==> src/rtl/seq_pkg.sv <==
// seq_pkg: shared types and constants for the bit-stream sequence detector family.
package seq_pkg;

    localparam int SEQ_WORD_W = 8;

    typedef enum logic [0:0] {SER_IDLE, SER_SHIFT} ser_state_t;

endpackage

==> src/rtl/seq_bit_serializer.sv <==
// seq_bit_serializer: parallel-to-serial front end feeding a detector's serial input.
// Words arrive over valid/ready; back-to-back words stream with no idle bit between them.
module seq_bit_serializer
    import seq_pkg::*;
#(
    parameter int WIDTH     = SEQ_WORD_W,
    parameter bit MSB_FIRST = 1'b1,
    parameter bit IDLE_BIT  = 1'b0
) (
    input  logic             clk,
    input  logic             reset,
    input  logic             load_valid,
    input  logic [WIDTH-1:0] load_data,
    output logic             load_ready,
    output logic             ser_out,
    output logic             ser_valid,
    output logic             done,
    output logic             busy
);

    localparam int            CW   = $clog2(WIDTH);
    localparam logic [CW-1:0] LAST = CW'(WIDTH - 1);

    ser_state_t       state, state_nxt;
    logic [WIDTH-1:0] sr, sr_nxt;
    logic [CW-1:0]    cnt, cnt_nxt;
    logic             last, accept;

    // The last-bit cycle doubles as a load slot so consecutive words abut.
    assign last       = (state == SER_SHIFT) && (cnt == LAST);
    assign load_ready = reset && ((state == SER_IDLE) || last);
    assign accept     = load_valid && load_ready;

    always_comb begin
        state_nxt = state;
        sr_nxt    = sr;
        cnt_nxt   = cnt;
        if (accept) begin
            state_nxt = SER_SHIFT;
            sr_nxt    = load_data;
            cnt_nxt   = '0;
        end else if (last) begin
            state_nxt = SER_IDLE;
            sr_nxt    = '0;
            cnt_nxt   = '0;
        end else if (state == SER_SHIFT) begin
            sr_nxt  = MSB_FIRST ? {sr[WIDTH-2:0], 1'b0} : {1'b0, sr[WIDTH-1:1]};
            cnt_nxt = cnt + 1'b1;
        end
    end

    always_ff @(posedge clk or negedge reset) begin
        if (!reset) begin
            state <= SER_IDLE;
            sr    <= '0;
            cnt   <= '0;
        end else begin
            state <= state_nxt;
            sr    <= sr_nxt;
            cnt   <= cnt_nxt;
        end
    end

    assign busy      = (state == SER_SHIFT);
    assign ser_valid = busy;
    assign done      = last;
    assign ser_out   = busy ? (MSB_FIRST ? sr[WIDTH-1] : sr[0]) : IDLE_BIT;

endmodule

==> config.mk <==
export PLATFORM = ihp-sg13g2
export DESIGN_NAME = seq_bit_serializer
export DESIGN_NICKNAME = d
export VERILOG_FILES = /design/src/rtl/seq_pkg.sv /design/src/rtl/seq_bit_serializer.sv
export SDC_FILE = /design/constraint.sdc
export NUM_CORES = 1
export LEC_CHECK = 0
export BUFFER_PORTS_ARGS = -buffer_cell sg13g2_buf_2
export CORE_AREA = 18 18 81 84
export CTS_CLUSTER_SIZE = 4
export DETAILED_ROUTE_END_ITERATION = 8
export DIE_AREA = 0 0 99 102
export GPL_ROUTABILITY_DRIVEN = 0
export PLACE_DENSITY = 0.48
export SLEW_MARGIN = 20
export SYNTH_ARGS = -nofsm -noshare
export SYNTH_HDL_FRONTEND = slang
export SYNTH_SLANG_ARGS = --single-unit
==> constraint.sdc <==
create_clock -name clk -period 1 [get_ports clk]
set_clock_uncertainty 0.2 [all_clocks]
set_input_delay 0.2 -clock clk [delete_from_list [all_inputs] [get_ports clk]]
set_output_delay 0.2 -clock clk [all_outputs]
set_load 0.005 [all_outputs]
Word level (Yosys, flattened, before mapping)
Index checks and enable logic that the tools add are counted.
{"block": "totals", "register_bits": 12, "latchBits": 0, "mem_bits_rw": 0, "mem_bits_ro": 0, "inputBits": 11, "output_inout_bits": 5, "memories": 0}
{"block": "classes", "n_addsub": 1, "mul": 0, "div_mod_pow": 0, "magnitude_cmp": 0, "eq_ne": 1, "shift": 0, "muxes": 9, "bitwise": 1, "n_reduce_logical": 6}
{"op": "two-way mux 8 bit", "count": 3}
{"op": "two-way mux 3 bit", "count": 3}
{"op": "adder 3 x 1 -> 3 bit, second input constant", "count": 1}
{"op": "== test 3 bit, second input constant", "count": 1}
{"op": "logical AND 1 bit", "count": 3}
{"op": "two-way mux 1 bit", "count": 3}
{"op": "nonzero test 3 bit", "count": 1}
{"op": "nonzero test 2 bit", "count": 1}
{"op": "logical OR 1 bit", "count": 1}
{"op": "inverter 1 bit", "count": 1}

Depth between registers and ports, before layout
{"block": "depth", "ltp_word": 6, "mapped_depth": 5, "ltp_nobuf": 3}

Least setup slack after synthesis
OpenSTA, ideal clock, no wires.
{"block": "synth_path", "path_kind": "register to output", "from": "register cnt[0]", "to": "output port load_ready", "t_arrival_ns": 0.542, "path_slack_ns": 0.058, "path_stages_with_launch": 5, "n_path_buf": 1, "cell_sequence": "dfrbpq_1 -> nand3_1 -> buf_2 -> nand2_1 -> and2_1"}
{"block": "synth_between", "elab_chain_cells": 4}
{"element": "from (decl)", "line": "seq_bit_serializer.sv:26", "text": "logic [CW-1:0] cnt, cnt_nxt;"}
{"element": "from (signal assigned)", "line": "seq_bit_serializer.sv:60", "text": "cnt <= cnt_nxt;"}
{"element": "== test 3 bit", "line": "seq_bit_serializer.sv:30", "text": "assign last = (state == SER_SHIFT) && (cnt == LAST);"}
{"element": "logical AND 1 bit", "line": "seq_bit_serializer.sv:30"}
{"element": "logical OR 1 bit", "line": "seq_bit_serializer.sv:31", "text": "assign load_ready = reset && ((state == SER_IDLE) || last);"}
{"element": "logical AND 1 bit", "line": "seq_bit_serializer.sv:31"}
{"element": "to (decl)", "line": "seq_bit_serializer.sv:14", "text": "output logic load_ready,"}
Every way passes these cells.

Worst setup path in the final report
{"block": "layout_path", "from": "register cnt[1]", "to": "output port load_ready"}
Same word-level chain as after synthesis.

==> qor.csv <==
metric,value,unit
whs_path_depth,3,
cts_buffers,3,
grt_overflow,0,
antenna_found_initial,0,
worstPathArrival,0.74,ns
syn_nets,89,
drv_fanout,0,
clock_path_buffers,2,
finalSetupTns,-0.459,ns
hpwlAfterDp,2.10,mm
vias_per_cell,5.81,
cts_htree_levels,1,
nNetsFinal,126,
clk_pin_slew,0.08,ns
cts_hold_repair.buffers,0,
grt_pass1_vias,692,
end_kind,primary output,
cp_top_family,simple AND/OR/NAND/NOR gates,
rows,17,
vias,656,
drt_iter0_drc,40,
cts_tree,built,
synth_comb_area_leader,simple AND/OR/NAND/NOR gates,
synthCells,78,
vdd_drop_max,6850,uV
nWellTaps,0,
synth-simple-area-share,38.4,%
wl_metal4,27,um
routed_wirelength,2.68,mm
pre_cts_ws,-0.0179,ns
rsz0062_at_grt,true,
cts_root_buf,buf_2,
synth.distinct_cells,18,
layout_common_cells,"nand3_1, buf_2, buf_1",
cp.required,0.60,ns
cp_num_buf_inv,1,
port_buffers,15,
yosysWarnings,1,
fin_crit,1.14,ns
hold_viol_final,0,
fill_cells,273,
grt_start_max_net_pins,9,
worstSkewPairLatency,0.18,ns
crit_fanout,3,
max_freq,874,MHz
final_common_cell,nand3_1,
rr_startpoint,busy,
coreArea,4010,um2
maxCapViolCount,0,
io_pins,16,
syn_area,1220,um2
multi_input_area,552,um2
firstDrtPassIters,4,
fin_cells,113,
drive_above_1_share,31.0,%
relSlewSlack,91.3,%
metal2_length,1.56,mm
wire_per_inst,23.7,um
tightest_slew,0.219,ns
metal3_length,1.09,mm
run_status,"finished, violations left",
synth_compound_area_share,4.78,%
grt_use_total,3.74,%
postRouteAntennaNets,0,
die_w,99,um
reg2reg_slack,0.01,ns
die_h,102,um
crit_chain,nand3_1 -> nand2_1 -> and2_1 -> buf_2,
cts_sinks,12,
worstRegToRegCells,4,
hold_class,in2reg,
syn2layout_area_growth,27.8,%
start_kind,flop,
timing.rr.end,sr[7],
violations,negative setup slack,
dp.cells,106,
drv_slew,0,
leakage,0.158,uW
holdPathEnd,sr[4],
ys_ff_latch,12,
regArea,591,um2
synthXorXnorAreaFrac,1.19,%
p_per_area,1180,nW/um2
synthMuxAreaShare,0,%
grt_pass1_wl,4.10,mm
antennaDiodeCount,0,
post-route-drc-count,0,
setup_viol,5,
crit_path_top_delay_cell,dfrbpq_2,
fin_crit_sh,114,%
layout_setup_ws,-0.144,ns
critPathMaxStageDelay,0.20,ns
yosysSeqAreaShare,48.4,%
dieArea,10100,um2
postSynthAreaPerCell,15.6,um2
start_util,30.3,%
path_class,reg2out,
hp-start,load_data[4],
[how the worst max path moves through the flow]
stage | startpoint | endpoint | depth (start not counted)
floorplan | cnt[0] | load_ready | 4
global placement | reset | cnt[1] | 5
detailed placement | reset | cnt[1] | 5
CTS | cnt[1] | load_ready | 4
global route | cnt[0] | load_ready | 4
finish | cnt[1] | load_ready | 4
[what timing repair did]
item | 4_1_cts | 5_1_grt
setup buffers | 4 | 0
gates resized for setup | 4 | 5
pin swaps | 2 | 1
setup endpoints to repair | 5 | 15
gates cloned | 0 | 0
[final cells by class]
cell class | count | share of cell area [%]
multi-input cells | 58 | 35.5
inverters | 1 | 0.467
flip-flops and latches | 12 | 38.1
repair buffers | 39 | 24.2
clock buffers | 3 | 1.75
[cell usage after synthesis]
master | number | area [um2]
buf_2 | 4 | 36.3
buf_4 | 1 | 14.5
buf_1 | 1 | 7.26
nand3_1 | 31 | 281
inv_2 | 1 | 7.26
nor2b_1 | 1 | 9.07
a21o_1 | 1 | 12.7
buf_8 | 1 | 23.6
and2_1 | 3 | 27.2
o21ai_1 | 3 | 27.2
xor2_1 | 1 | 14.5
and3_1 | 1 | 12.7
dfrbpq_1 | 12 | 588
nand2b_1 | 1 | 9.07
nor2_1 | 1 | 7.26
nand4_1 | 7 | 76.2
nand2_1 | 6 | 43.5
a21oi_1 | 2 | 18.1
[cells by family (layout without fill, tap and decap cells)]
group,Yosys count,after routing
and+or+nand+nor,51,51
DFF,12,12
buffers and inverters,8,43
AOI/OAI and AO/OA,6,6
xor gates and xnor gates,1,1
[flip-flops by register name (all words and copies together) (netlist names)]
name,count
busy,1
cnt,3
sr,8
[tightest hold or removal path, cell delays in order]
cell and delay [ns]:
buf_2 0.06, nand3_1 0.04, nand4_1 0.08
[per-layer routing]
| layer | part of all wire (%) | GRT usage [%] |
|---|---|---|
| Metal5 | 0 | 0 |
| Metal4 | 1.0 | 0 |
| Metal3 | 41 | 5.72 |
| Metal2 | 58 | 9.64 |
[stage by stage]
step | power (uW) | hold WS, ns | util, % | area [um2]
2_1_floorplan | 1330 | 0.0799 | - | 1220
5_1_grt | 1950 | 0.0463 | 38.7 | 1550
3_5_place_dp | 1630 | 0.102 | 36.7 | 1470
6_report | 1830 | 0.0435 | 38.7 | 1550
4_1_cts | 1830 | 0.0442 | 38.4 | 1540
3_3_place_gp | 1610 | 0.0999 | 36.7 | 1470
[where the power goes]
part | switching, uW | internal [uW]
Combinational | 337 | 333
Clock | 109 | 60.5
Sequential | 74.1 | 917
Note: power is estimated with default switching activity, not from simulation.
